==> config.mk <==
export PLATFORM = ihp-sg13g2
export DESIGN_NAME = pulse_gen_out
export DESIGN_NICKNAME = d
export VERILOG_FILES = /design/src/rtl/pulse_gen_pkg.sv /design/src/rtl/pulse_gen_timer.sv /design/src/rtl/pulse_gen_out.sv
export SDC_FILE = /design/constraint.sdc
export NUM_CORES = 1
export LEC_CHECK = 0
export ABC_CLOCK_PERIOD_IN_PS = 1700
export BUFFER_PORTS_ARGS = -buffer_cell sg13g2_buf_2
export CAP_MARGIN = 20
export CORE_ASPECT_RATIO = 0.8
export CORE_MARGIN = 20
export CORE_UTILIZATION = 30
export CTS_BUF_LIST = sg13g2_buf_16
export DETAILED_ROUTE_END_ITERATION = 16
export SLEW_MARGIN = 0
export SYNTH_ARGS = -nofsm -noshare
export SYNTH_HDL_FRONTEND = slang
export SYNTH_SLANG_ARGS = --single-unit
==> constraint.sdc <==
create_clock -name aclk -period 1.7 [get_ports aclk]
set_input_delay 0.34 -clock aclk [delete_from_list [all_inputs] [get_ports aclk]]
set_output_delay 0.34 -clock aclk [all_outputs]
set_load 0.01 [all_outputs]
==> src/rtl/pulse_gen_pkg.sv <==
// Shared types and helpers for the pulse_gen_out output-pulse generator.
// Holds the FSM state encoding, default widths and the effective-length rule.
package pulse_gen_pkg;

    localparam int unsigned W_DEF  = 16;
    localparam int unsigned DW_DEF = 16;

    typedef enum logic [1:0] {
        IDLE = 2'd0,
        HIGH = 2'd1,
        GAP  = 2'd2
    } state_e;

    // A programmed length of zero still yields one cycle; callers hold W <= 32.
    function automatic logic [31:0] eff_len(input logic [31:0] x);
        return (x == 32'd0) ? 32'd1 : x;
    endfunction

endpackage

==> src/rtl/pulse_gen_timer.sv <==
// Loadable down-counter that times both the HIGH and the GAP phases.
// zero_o flags the last cycle of the currently loaded interval.
module pulse_gen_timer #(
    parameter int unsigned W = 16
) (
    input  logic         aclk,
    input  logic         aresetn,
    input  logic         load_i,
    input  logic         en_i,
    input  logic [W-1:0] load_val_i,
    output logic [W-1:0] cnt_o,
    output logic         zero_o
);

    logic [W-1:0] cnt_q;
    logic [W-1:0] cnt_d;

    always_comb begin
        cnt_d = cnt_q;
        if (load_i) begin
            cnt_d = load_val_i;
        end else if (en_i && (cnt_q != '0)) begin
            cnt_d = cnt_q - W'(1);
        end
    end

    always_ff @(posedge aclk) begin
        if (!aresetn) begin
            cnt_q <= '0;
        end else begin
            cnt_q <= cnt_d;
        end
    end

    assign cnt_o  = cnt_q;
    assign zero_o = (cnt_q == '0);

endmodule

==> src/rtl/pulse_gen_out.sv <==
// Drives an external line with clean pulses of programmable high time and low gap.
// One request can wait in a pending slot; further requests while it is full are counted as drops.
module pulse_gen_out
    import pulse_gen_pkg::*;
#(
    parameter int unsigned W  = W_DEF,
    parameter int unsigned DW = DW_DEF
) (
    input  logic          aclk,
    input  logic          aresetn,
    input  logic          trig_in,
    input  logic [W-1:0]  width_in,
    input  logic [W-1:0]  gap_in,
    input  logic          drop_clr,
    output logic          dout,
    output logic          busy_o,
    output logic          pend_o,
    output logic          done_o,
    output logic [DW-1:0] drop_cnt_o,
    output state_e        state_o
);

    state_e         state_q, state_d;
    logic [W-1:0]   act_gap_q, act_gap_d;
    logic           pend_q, pend_d;
    logic [W-1:0]   pend_w_q, pend_w_d;
    logic [W-1:0]   pend_g_q, pend_g_d;
    logic [DW-1:0]  drop_q, drop_d;
    logic           dout_q, dout_d;
    logic           busy_q, busy_d;
    logic           done_q, done_d;
    logic           drop_inc;
    logic           tmr_load;
    logic [W-1:0]   tmr_val;
    logic [W-1:0]   tmr_cnt;
    logic           tmr_zero;
    logic [W-1:0]   cur_w;
    logic [W-1:0]   cur_g;

    assign cur_w = W'(eff_len(32'(width_in)));
    assign cur_g = W'(eff_len(32'(gap_in)));

    pulse_gen_timer #(.W(W)) u_timer (
        .aclk       (aclk),
        .aresetn    (aresetn),
        .load_i     (tmr_load),
        .en_i       (state_q != IDLE),
        .load_val_i (tmr_val),
        .cnt_o      (tmr_cnt),
        .zero_o     (tmr_zero)
    );

    always_comb begin
        state_d   = state_q;
        act_gap_d = act_gap_q;
        pend_d    = pend_q;
        pend_w_d  = pend_w_q;
        pend_g_d  = pend_g_q;
        drop_inc  = 1'b0;
        tmr_load  = 1'b0;
        tmr_val   = '0;
        done_d    = 1'b0;

        unique case (state_q)
            IDLE: begin
                if (trig_in) begin
                    state_d   = HIGH;
                    act_gap_d = cur_g;
                    tmr_load  = 1'b1;
                    tmr_val   = cur_w - W'(1);
                end
            end
            HIGH, GAP: begin
                if ((state_q == GAP) && tmr_zero) begin
                    // Exit cycle: a queued request wins, and a fresh trigger refills its slot.
                    if (pend_q) begin
                        state_d   = HIGH;
                        act_gap_d = pend_g_q;
                        tmr_load  = 1'b1;
                        tmr_val   = pend_w_q - W'(1);
                        pend_d    = trig_in;
                        if (trig_in) begin
                            pend_w_d = cur_w;
                            pend_g_d = cur_g;
                        end
                    end else if (trig_in) begin
                        state_d   = HIGH;
                        act_gap_d = cur_g;
                        tmr_load  = 1'b1;
                        tmr_val   = cur_w - W'(1);
                    end else begin
                        state_d = IDLE;
                    end
                end else begin
                    if (state_q == HIGH) begin
                        if (tmr_zero) begin
                            state_d  = GAP;
                            tmr_load = 1'b1;
                            tmr_val  = act_gap_q - W'(1);
                            done_d   = (act_gap_q == W'(1));
                        end
                    end else begin
                        done_d = (tmr_cnt == W'(1));
                    end
                    if (trig_in) begin
                        if (!pend_q) begin
                            pend_d   = 1'b1;
                            pend_w_d = cur_w;
                            pend_g_d = cur_g;
                        end else begin
                            drop_inc = 1'b1;
                        end
                    end
                end
            end
            default: state_d = IDLE;
        endcase

        if (drop_clr) begin
            drop_d = '0;
        end else if (drop_inc && (drop_q != '1)) begin
            drop_d = drop_q + DW'(1);
        end else begin
            drop_d = drop_q;
        end

        dout_d = (state_d == HIGH);
        busy_d = (state_d != IDLE);
    end

    always_ff @(posedge aclk) begin
        if (!aresetn) begin
            state_q   <= IDLE;
            act_gap_q <= '0;
            pend_q    <= 1'b0;
            pend_w_q  <= '0;
            pend_g_q  <= '0;
            drop_q    <= '0;
            dout_q    <= 1'b0;
            busy_q    <= 1'b0;
            done_q    <= 1'b0;
        end else begin
            state_q   <= state_d;
            act_gap_q <= act_gap_d;
            pend_q    <= pend_d;
            pend_w_q  <= pend_w_d;
            pend_g_q  <= pend_g_d;
            drop_q    <= drop_d;
            dout_q    <= dout_d;
            busy_q    <= busy_d;
            done_q    <= done_d;
        end
    end

    assign dout       = dout_q;
    assign busy_o     = busy_q;
    assign pend_o     = pend_q;
    assign done_o     = done_q;
    assign drop_cnt_o = drop_q;
    assign state_o    = state_q;

endmodule

==> metrics.yaml, run 1 <==
status: "complete, but fails checks"
violations: "max-fanout violations"
row_count: 43
cts_root_buf: "buf_16"
avgSynthCellArea_sq_um: 14.67
p_per_area_nw_per_um2: 481.6
ant_nets: 0
critPathBufInv: 3
die-width_um: 247.9
end_kind: "register"
drc: 0
worstSetupPathType: "reg -> reg"
yosys_warnings: 1
wl_per_cell_um: 24.82
fin_crit_sh: 0.9436
cts_tree: "done"
cp_data_required_time_ps: 1810
portBuffers: 57
nNetsFinal: 933
startpoint_type: "register"
hold_class: "reg -> reg"
io_pins: 58
finalHoldViolCount: 0
clock_latency_ps: 220
synth.distinct_cells: 33
tightest_slew_ps: 405.6
dpl.hpwl_um: 17900
drtIter0Drc: 218
dp_cells: 873
path_delay_family: "simple AND/OR/NAND/NOR gates"
cts_buffers: 17
grtUsageTotal: 0.05905
p_leak_nw: 1370
finClkSkew_ps: 6.322
cp_common_cell: "nand3_1"
tns_ps: 0
routed-via-count: 5323
crit_path_top_delay_cell: "nor4_2"
first_global_vias: 5648
core-area_sq_um: 33700
critPathMaxStageDelay_ps: 240
fanout_violations: 1
num_antenna_cells: 0
areaGrowthSynthToFinish_pct: 21.31
syn_inst: 707
power_mw: 6.058
fin_util: 0.3732
fmax_ghz: 0.6234
design_area_sq_um: 12580
yosys_register_bits: 85
die_h_um: 206.3
drive_gt1_frac: 0.1126
placed_area_sq_um: 11690
relSlewSlack: 0.8382
rsz0062_at_grt: "true"
peakVddDrop_v: 0.01182
slew_viol_final: 0
tapCellCount: 0
clk_pin_slew_ps: 30
seq_area_frac_synth: 0.4016
grt_overflow: 0
wl_um: 22490
final_cells: 906
crit_chain: "nor4_2 > buf_1 > nand3_1 > nand3b_1 > nand3_1 > buf_8 > buf_4 > mux2_1 > and2_1"
setup_viol: 0
start_util: 0.3077
maxCapViolations: 0
vias_per_cell: 5.875
dr.pass1.iters: 4
grt_pass1_wl_um: 35250
grt_start_max_net_pins: 17
clock_path_buffers: 2
cts.sinks: 85
crit_arrival_ps: 1710
synthesis.area_sq_um: 10370
gp_congestion: 0.5000
htreeDepth: 4
dieArea_sq_um: 51130
period_minus_slack_ps: 1604
antenna_found_initial: 0
worst-path-max-fanout: 8
cts_hold_buffers: 0
worst reg2reg max path, stage by stage (launching register included):
cell	delay, ps
dfrbpq_1	230
nor4_2	240
buf_1	180
nand3_1	100
nand3b_1	120
nand3_1	110
buf_8	120
buf_4	130
mux2_1	180
and2_1	80
state kept, by name, summed over array words and instances, names as in the netlist:
| register | cells |
|---|---|
| act_gap_q | 16 |
| drop_cnt_o | 16 |
| pend_g_q | 16 |
| pend_w_q | 16 |
| u_timer.cnt_o | 16 |
| busy_o | 1 |
| done_o | 1 |
| dout | 1 |
| pend_o | 1 |
| state_o | 1 |
through the flow:
step | hold WS (ps) | setup WS (ps)
after floorplan | 314.7 | 230.6
after global placement | 319.9 | 120.6
after detailed placement | 326.2 | 93.51
after CTS | 334.8 | 79.96
after global routing | 351.1 | -14.18
final | 332.3 | 95.85
cells in the mapped netlist:
master	number	area (sq um)
nand4_1	11	119.8
mux2_1	34	616.9
xnor2_1	28	406.4
nor2b_1	5	45.36
buf_2	16	145.2
nand3b_1	8	101.6
buf_1	43	312.1
buf_8	1	23.59
a21o_1	4	50.80
inv_1	35	190.5
a22oi_1	15	162.7
or3_1	6	76.20
nor4_2	6	130.6
or2_1	7	63.50
nor3_1	58	526.2
and2_1	35	317.5
tiehi	1	7.258
a221oi_1	10	145.2
a21oi_1	32	290.3
nand2_2	1	10.89
nor2_1	52	377.4
nand2_1	36	261.3
nand2b_1	12	108.9
nand3_1	40	362.9
xor2_1	12	174.2
or4_1	5	72.58
nor3_2	3	48.99
dfrbpq_1	85	4164
and3_1	3	38.10
nor4_1	25	272.2
o21ai_1	71	644.1
and4_1	4	58.06
buf_4	3	43.55
where the power goes:
part | switching, mW | total [mW] | internal (mW)
Sequential | 0.0905 | 2.98 | 2.89
Clock | 0.683 | 2.15 | 1.46
Combinational | 0.534 | 0.937 | 0.403
final timing paths:
path                                         from             to  slack, ps  depth (start not counted)
worst max-delay path            u_timer.cnt_o[12]   pend_g_q[10]        100                          9
worst min-delay path                drop_cnt_o[7]  drop_cnt_o[7]        330                          2
worst max register to register  u_timer.cnt_o[12]   pend_g_q[10]        100                          9
worst min register to register      drop_cnt_o[7]  drop_cnt_o[7]        330                          2
cells in the final DEF (no fill, tap or decap), types with 2 or more instances in the layout:
master,synthesis,routed
and2_1,35,35
o21ai_1,71,71
a21o_1,4,4
nand2b_1,12,12
buf_8,1,4
nor2b_1,5,5
or4_1,5,5
a21oi_1,32,32
nor4_1,25,25
xnor2_1,28,28
buf_4,3,2
nor4_2,6,6
buf_16,0,17
and3_1,3,3
mux2_1,34,34
dfrbpq_1,85,85
nand4_1,11,11
nand3b_1,8,8
nor3_1,58,58
a22oi_1,15,15
or3_1,6,6
xor2_1,12,12
nand2_1,36,36
inv_1,35,46
nor2_1,52,52
nand3_1,40,40
tiehi,1,85
and4_1,4,4
buf_2,16,68
buf_1,43,76
nor3_2,3,3
a221oi_1,10,10
or2_1,7,6
logic make-up (layout without fill, tap and decap cells):
logic type,Yosys count,count (layout),share of synthesized area
AOI/OAI and AO/OA,132,132,0.1247
xor gates and xnor gates,40,40,0.05600
buffers and inverters,98,213,0.06895
DFF,85,85,0.4016
muxes,34,34,0.05950
other,1,85,0.0007000
and+or+nand+nor,317,317,0.2886
routing by layer:
layer | share of wire | wire length, um | GRT usage
Metal3 | 0.49 | 11090 | 0.1077
Metal4 | 0.017 | 391 | 0.0006057
Metal5 | 0 | 0 | 0
Metal2 | 0.49 | 11000 | 0.1301
area by class of cell:
cell class	count	area, sq um
sequential	85	4164
fill	2200	21130
tie	85	616.9
multi-input combinational	523	5485
inverter	35	190.5
timing repair buffer	150	1292
clock inverter	11	59.88
clock buffer	17	771.1
repair_timing:
item                                    4_1_cts  5_1_grt
setup buffers                                 0        5
hold endpoints to repair                      0        0
resized for setup                             0        2
endpoints found under the setup margin        0       13
Note: power is estimated with default switching activity, not from simulation.
==> inputs of run 2 (changes only) <==
==> constraint.sdc (replaced) <==
create_clock -name aclk -period 1.7 [get_ports aclk]
set_input_delay 0.085 -clock aclk [delete_from_list [all_inputs] [get_ports aclk]]
set_output_delay 0.085 -clock aclk [all_outputs]
set_load 0.01 [all_outputs]
==> metrics.yaml, run 2 (synthesis gave the netlist of run 1 again) <==
status: "complete, but fails checks"  # unchanged
violations: "max-fanout violations"  # unchanged
die-width_um: 247.9  # unchanged
relSlewSlack: 0.8233  # was 0.8382
p_leak_nw: 1368  # was 1370 nW
areaGrowthSynthToFinish_pct: 21.07  # was 21.31%
tightest_slew_ps: 443.0  # was 405.6 ps
cts.sinks: 85  # unchanged
p_per_area_nw_per_um2: 482.4  # was 481.6 nW/um^2
routed-via-count: 5370  # was 5323
setup_viol: 0  # unchanged
crit_start: "u_timer.cnt_o[6]"  # was u_timer.cnt_o[12]
start_util: 0.3077  # unchanged
portBuffers: 57  # unchanged
worstSetupPathType: "reg -> reg"  # unchanged
dieArea_sq_um: 51130  # unchanged
dr.pass1.iters: 4  # unchanged
cp_data_required_time_ps: 1810  # about the same
wl_um: 22480  # was 22490 um
worst-path-max-fanout: 8  # unchanged
nNetsFinal: 928  # was 933
ant_nets: 0  # unchanged
fmax_ghz: 0.6233  # was 0.6234 GHz
r2r-start: "u_timer.cnt_o[6]"  # was u_timer.cnt_o[12]
dpl.hpwl_um: 17580  # was 17900 um
clock_path_buffers: 2  # unchanged
grt_overflow: 0  # unchanged
holdCritStartpoint: "trig_in"  # was drop_cnt_o[7]
final_cells: 901  # was 906
crit_arrival_ps: 1710  # about the same
drc: 0  # unchanged
design_area_sq_um: 12550  # was 12580 sq um
io_pins: 58  # unchanged
antenna_found_initial: 0  # unchanged
startpoint_type: "register"  # unchanged
htreeDepth: 4  # unchanged
hold_ws_ps: 80.06  # was 332.3 ps
row_count: 43  # unchanged
min_path_cells: 3  # was 2
die_h_um: 206.3  # unchanged
period_minus_slack_ps: 1604  # about the same
clk_pin_slew_ps: 30  # about the same
finalHoldViolCount: 0  # unchanged
tapCellCount: 0  # unchanged
cts_root_buf: "buf_16"  # unchanged
finClkSkew_ps: 5.088  # was 6.322 ps
hold_class: "in -> reg"  # was reg -> reg
peakVddDrop_v: 0.008411  # was 0.01182 V
grt_pass1_wl_um: 35110  # was 35250 um
drive_gt1_frac: 0.1143  # was 0.1126
first_global_vias: 5521  # was 5648
drtIter0Drc: 245  # was 218
dp_cells: 868  # was 873
grt_start_max_net_pins: 17  # unchanged
wl_per_cell_um: 24.95  # was 24.82 um
core-area_sq_um: 33700  # unchanged
placed_area_sq_um: 11660  # was 11690 sq um
final_cell_mix: "dfrbpq_1, tiehi, o21ai_1, buf_1, buf_2"  # was dfrbpq_1, tiehi, buf_1, o21ai_1, buf_2
cts_tree: "done"  # unchanged
vias_per_cell: 5.960  # was 5.875
num_antenna_cells: 0  # unchanged
cts_buffers: 17  # unchanged
grtUsageTotal: 0.05939  # was 0.05905
fin_crit_sh: 0.9438  # was 0.9436
power_mw: 6.056  # was 6.058 mW
end_kind: "register"  # unchanged
maxCapViolations: 0  # unchanged
clock_latency_ps: 220  # about the same
slew_viol_final: 0  # unchanged
gp_congestion: 0.5077  # was 0.5000
reg2regPathDepth: 9  # unchanged
cts_hold_buffers: 0  # unchanged
fanout_violations: 1  # unchanged
[run 2: cell types whose count changed in the layout (fill, tap and decap cells not counted), sizes merged]
cell | previous run | this run
buf | 167 | 162
[run 2: timing repair]
item,CTS,global route
endpoints found under the setup margin,0,36
hold endpoints to repair,0,0
resized for setup,0,2
setup buffers,0,5
[run 2: power breakdown]
part | internal, mW | switching, mW | total [mW]
logic | 0.401 | 0.524 | 0.925
clock network | 1.46 | 0.688 | 2.15
registers | 2.89 | 0.0951 | 2.98
total | 4.75 | 1.31 | 6.06
[run 2: final cells by class]
type / instances / area (sq um)
Clock buffer: 17 / 771.1
Clock inverter: 11 / 59.88
Fill cell: 2219 / 21150
Inverter: 35 / 190.5
Multi-Input combinational cell: 523 / 5494
Sequential cell: 85 / 4164
Tie cell: 85 / 616.9
Timing Repair Buffer: 145 / 1257
[run 2: final timing paths]
kind,to,slack (ps)
setup reg to reg,pend_g_q[13],100
hold / removal,pend_o,80
hold reg to reg,drop_cnt_o[15],330
setup / recovery,pend_g_q[13],100
[run 2: per-layer routing]
metal | vias to the layer above | track usage | wire length (um)
Metal5 | - | 0.0006076 | 75
Metal4 | 4 | 0.001125 | 720
Metal3 | 109 | 0.1015 | 10880
Metal2 | 2409 | 0.1384 | 10810
Metal1 | 2848 | - | -
[run 2: metrics by stage]
step | worst slack [ps] | setup TNS, ps | utilization
6_report | 95.55 | 0 | 0.3725
5_1_grt | -19.19 | -33.75 | 0.3725
4_1_cts | 4.523 | 0 | 0.3705
3_5_place_dp | 32.24 | 0 | 0.3458
3_3_place_gp | 48.53 | 0 | 0.3458
2_1_floorplan | 230.6 | 0 | -
[run 2: worst max-delay path: stages, from the launching register on]
cell      delay (ps)
dfrbpq_1         220
nor4_2           170
buf_1            130
and3_1           200
nand3b_1         120
nand3_1           70
buf_4            140
buf_2            170
mux2_1           190
and2_1            70
==> inputs of run 3 (changes only) <==
--- a/config.mk
+++ b/config.mk
@@ -6,13 +6,14 @@
 export NUM_CORES = 1
 export LEC_CHECK = 0
 export ABC_CLOCK_PERIOD_IN_PS = 1700
-export BUFFER_PORTS_ARGS = -buffer_cell sg13g2_buf_2
+export BUFFER_PORTS_ARGS = -buffer_cell sg13g2_buf_1
 export CAP_MARGIN = 20
 export CORE_ASPECT_RATIO = 0.8
 export CORE_MARGIN = 20
 export CORE_UTILIZATION = 30
 export CTS_BUF_LIST = sg13g2_buf_16
 export DETAILED_ROUTE_END_ITERATION = 16
+export GPL_TIMING_DRIVEN = 1
 export SLEW_MARGIN = 0
 export SYNTH_ARGS = -nofsm -noshare
 export SYNTH_HDL_FRONTEND = slang
==> metrics.yaml, run 3 (synthesis gave the netlist of run 1 again) <==
timing.final.ws_setup_ps: 37.58  # was 95.55 ps
die-width_um: 247.9  # unchanged
cts.sinks: 85  # unchanged
grt_overflow: 0  # unchanged
cts_tree: "done"  # unchanged
path_delay_family: "simple AND/OR/NAND/NOR gates"  # unchanged
crit_path_top_delay_cell: "nor4_2"  # was dfrbpq_1
dp_cells: 861  # was 868
setup_viol: 0  # unchanged
crit_arrival_ps: 1760  # was 1710 ps
final_cells: 896  # was 901
clk_pin_slew_ps: 30  # about the same
mostFrequentLayoutCell: "buf_1"
cp_common_cell: "buf_4"
portBuffers: 57  # unchanged
tightest_slew_ps: 321.5  # was 443.0 ps
dpl.hpwl_um: 18020  # was 17580 um
dieArea_sq_um: 51130  # unchanged
status: "complete, but fails checks"  # unchanged
end_kind: "register"  # unchanged
die_h_um: 206.3  # unchanged
fin_crit_sh: 0.9779  # was 0.9438
design_area_sq_um: 12380  # was 12550 sq um
dr.pass1.iters: 4  # unchanged
final_cell_mix: "buf_1, tiehi, dfrbpq_1, o21ai_1, nor3_1"  # was dfrbpq_1, tiehi, o21ai_1, buf_1, buf_2
core-area_sq_um: 33700  # unchanged
relSlewSlack: 0.8718  # was 0.8233
period_minus_slack_ps: 1662  # was 1604 ps
drc: 0  # unchanged
drtIter0Drc: 214  # was 245
maxCapViolations: 0  # unchanged
fanout_violations: 1  # unchanged
antenna_found_initial: 0  # unchanged
peakVddDrop_v: 0.007951  # was 0.008411 V
critPathMaxStageDelay_ps: 250  # was 220 ps
clock_path_buffers: 2  # unchanged
finClkSkew_ps: 5.606  # was 5.088 ps
htreeDepth: 4  # unchanged
tns_ps: 0  # unchanged
critPathBufInv: 4  # was 3
dp_slack_ps: 80.43  # was 32.24 ps
cts_root_buf: "buf_16"  # unchanged
areaGrowthSynthToFinish_pct: 19.41  # was 21.07%
p_leak_nw: 1376  # was 1368 nW
hold_class: "in -> reg"  # unchanged
ant_nets: 0  # unchanged
wl_um: 22360  # was 22480 um
worst-path-max-fanout: 8  # unchanged
hold_ws_ps: 93.92  # was 80.06 ps
wl_per_cell_um: 24.96  # was 24.95 um
clock_latency_ps: 220  # about the same
row_count: 43  # unchanged
grt_start_max_net_pins: 17  # unchanged
worstSetupPathType: "reg -> reg"  # unchanged
tapCellCount: 0  # unchanged
cts_buffers: 17  # unchanged
startpoint_type: "register"  # unchanged
grtUsageTotal: 0.05886  # was 0.05939
drive_gt1_frac: 0.04688  # was 0.1143
start_util: 0.3077  # unchanged
nNetsFinal: 923  # was 928
gp_congestion: 0.5225  # was 0.5077
routed-via-count: 5321  # was 5370
first_global_vias: 5608  # was 5521
crit_chain: "nor4_2 > nand3_1 > buf_4 > o21ai_1 > nand3_1 > buf_1 > buf_4 > buf_4 > mux2_1 > and2_1"  # was nor4_2 > buf_1 > and3_1 > nand3b_1 > nand3_1 > buf_4 > buf_2 > mux2_1 > and2_1
violations: "max-fanout violations"  # unchanged
grt_pass1_wl_um: 34830  # was 35110 um
io_pins: 58  # unchanged
vias_per_cell: 5.939  # was 5.960
cp_data_required_time_ps: 1800  # was 1810 ps
num_antenna_cells: 0  # unchanged
fmax_ghz: 0.6015  # was 0.6233 GHz
placed_area_sq_um: 11490  # was 11660 sq um
p_per_area_nw_per_um2: 489.6  # was 482.4 nW/um^2
slew_viol_final: 0  # unchanged
finalHoldViolCount: 0  # unchanged
==> run 3: cell types whose count changed in the layout (fill, tap and decap cells not counted) <==
cell	delta
nor3_2	-1
nor2_1	+1
dfrbpq_1	-2
buf_2	-61
dfrbpq_2	+2
nor2_2	-1
buf_4	+2
buf_1	+56
buf_8	-2
nor3_1	+1
==> run 3: layout make-up <==
class	instances	area, sq um
fill	2208	21320
multi-input combinational	523	5483
sequential	85	4168
timing repair buffer	140	1092
clock buffer	17	771.1
tie	85	616.9
inverter	35	190.5
clock inverter	11	59.88
==> run 3: stage by stage <==
| stage | util | power, mW |
|---|---|---|
| 2_1_floorplan | - | 3.641 |
| 3_3_place_gp | 0.3409 | 3.884 |
| 3_5_place_dp | 0.3409 | 3.889 |
| 4_1_cts | 0.3656 | 6.068 |
| 5_1_grt | 0.3674 | 6.281 |
| 6_report | 0.3674 | 6.062 |
==> run 3: worst register-to-register path, stage by stage, from the launching register on <==
cell      delay, ps
dfrbpq_2        200
nor4_2          250
nand3_1         200
buf_4           140
o21ai_1         100
nand3_1         110
buf_1           100
buf_4           100
buf_4           110
mux2_1          150
and2_1           90
==> run 3: timing repair <==
item                       CTS  global route
gates resized for setup      0             3
hold buffers                 0             0
setup endpoints to repair    0            33
setup buffers                0             7
==> run 3: path summary, 6_finish.rpt <==
path,startpoint,to,slack (ps),depth (start not counted)
worst min register to register,drop_cnt_o[7],drop_cnt_o[7],330,2
worst max-delay path,u_timer.cnt_o[4],pend_w_q[4],40,10
worst max register to register,u_timer.cnt_o[4],pend_w_q[4],40,10
worst min-delay path,trig_in,pend_o,90,3
==> run 3: routing by layer <==
metal	vias up	track usage	wire [um]
Metal1	2827	-	-
Metal2	2394	0.1291	10440
Metal3	100	0.1074	11240
Metal4	0	0.001038	677
Metal5	-	0	0
==> run 3: where the power goes <==
| part | internal (mW) | switching, mW |
|---|---|---|
| Sequential | 2.89 | 0.0928 |
| Clock | 1.46 | 0.700 |
| Combinational | 0.393 | 0.527 |
| Total | 4.74 | 1.32 |
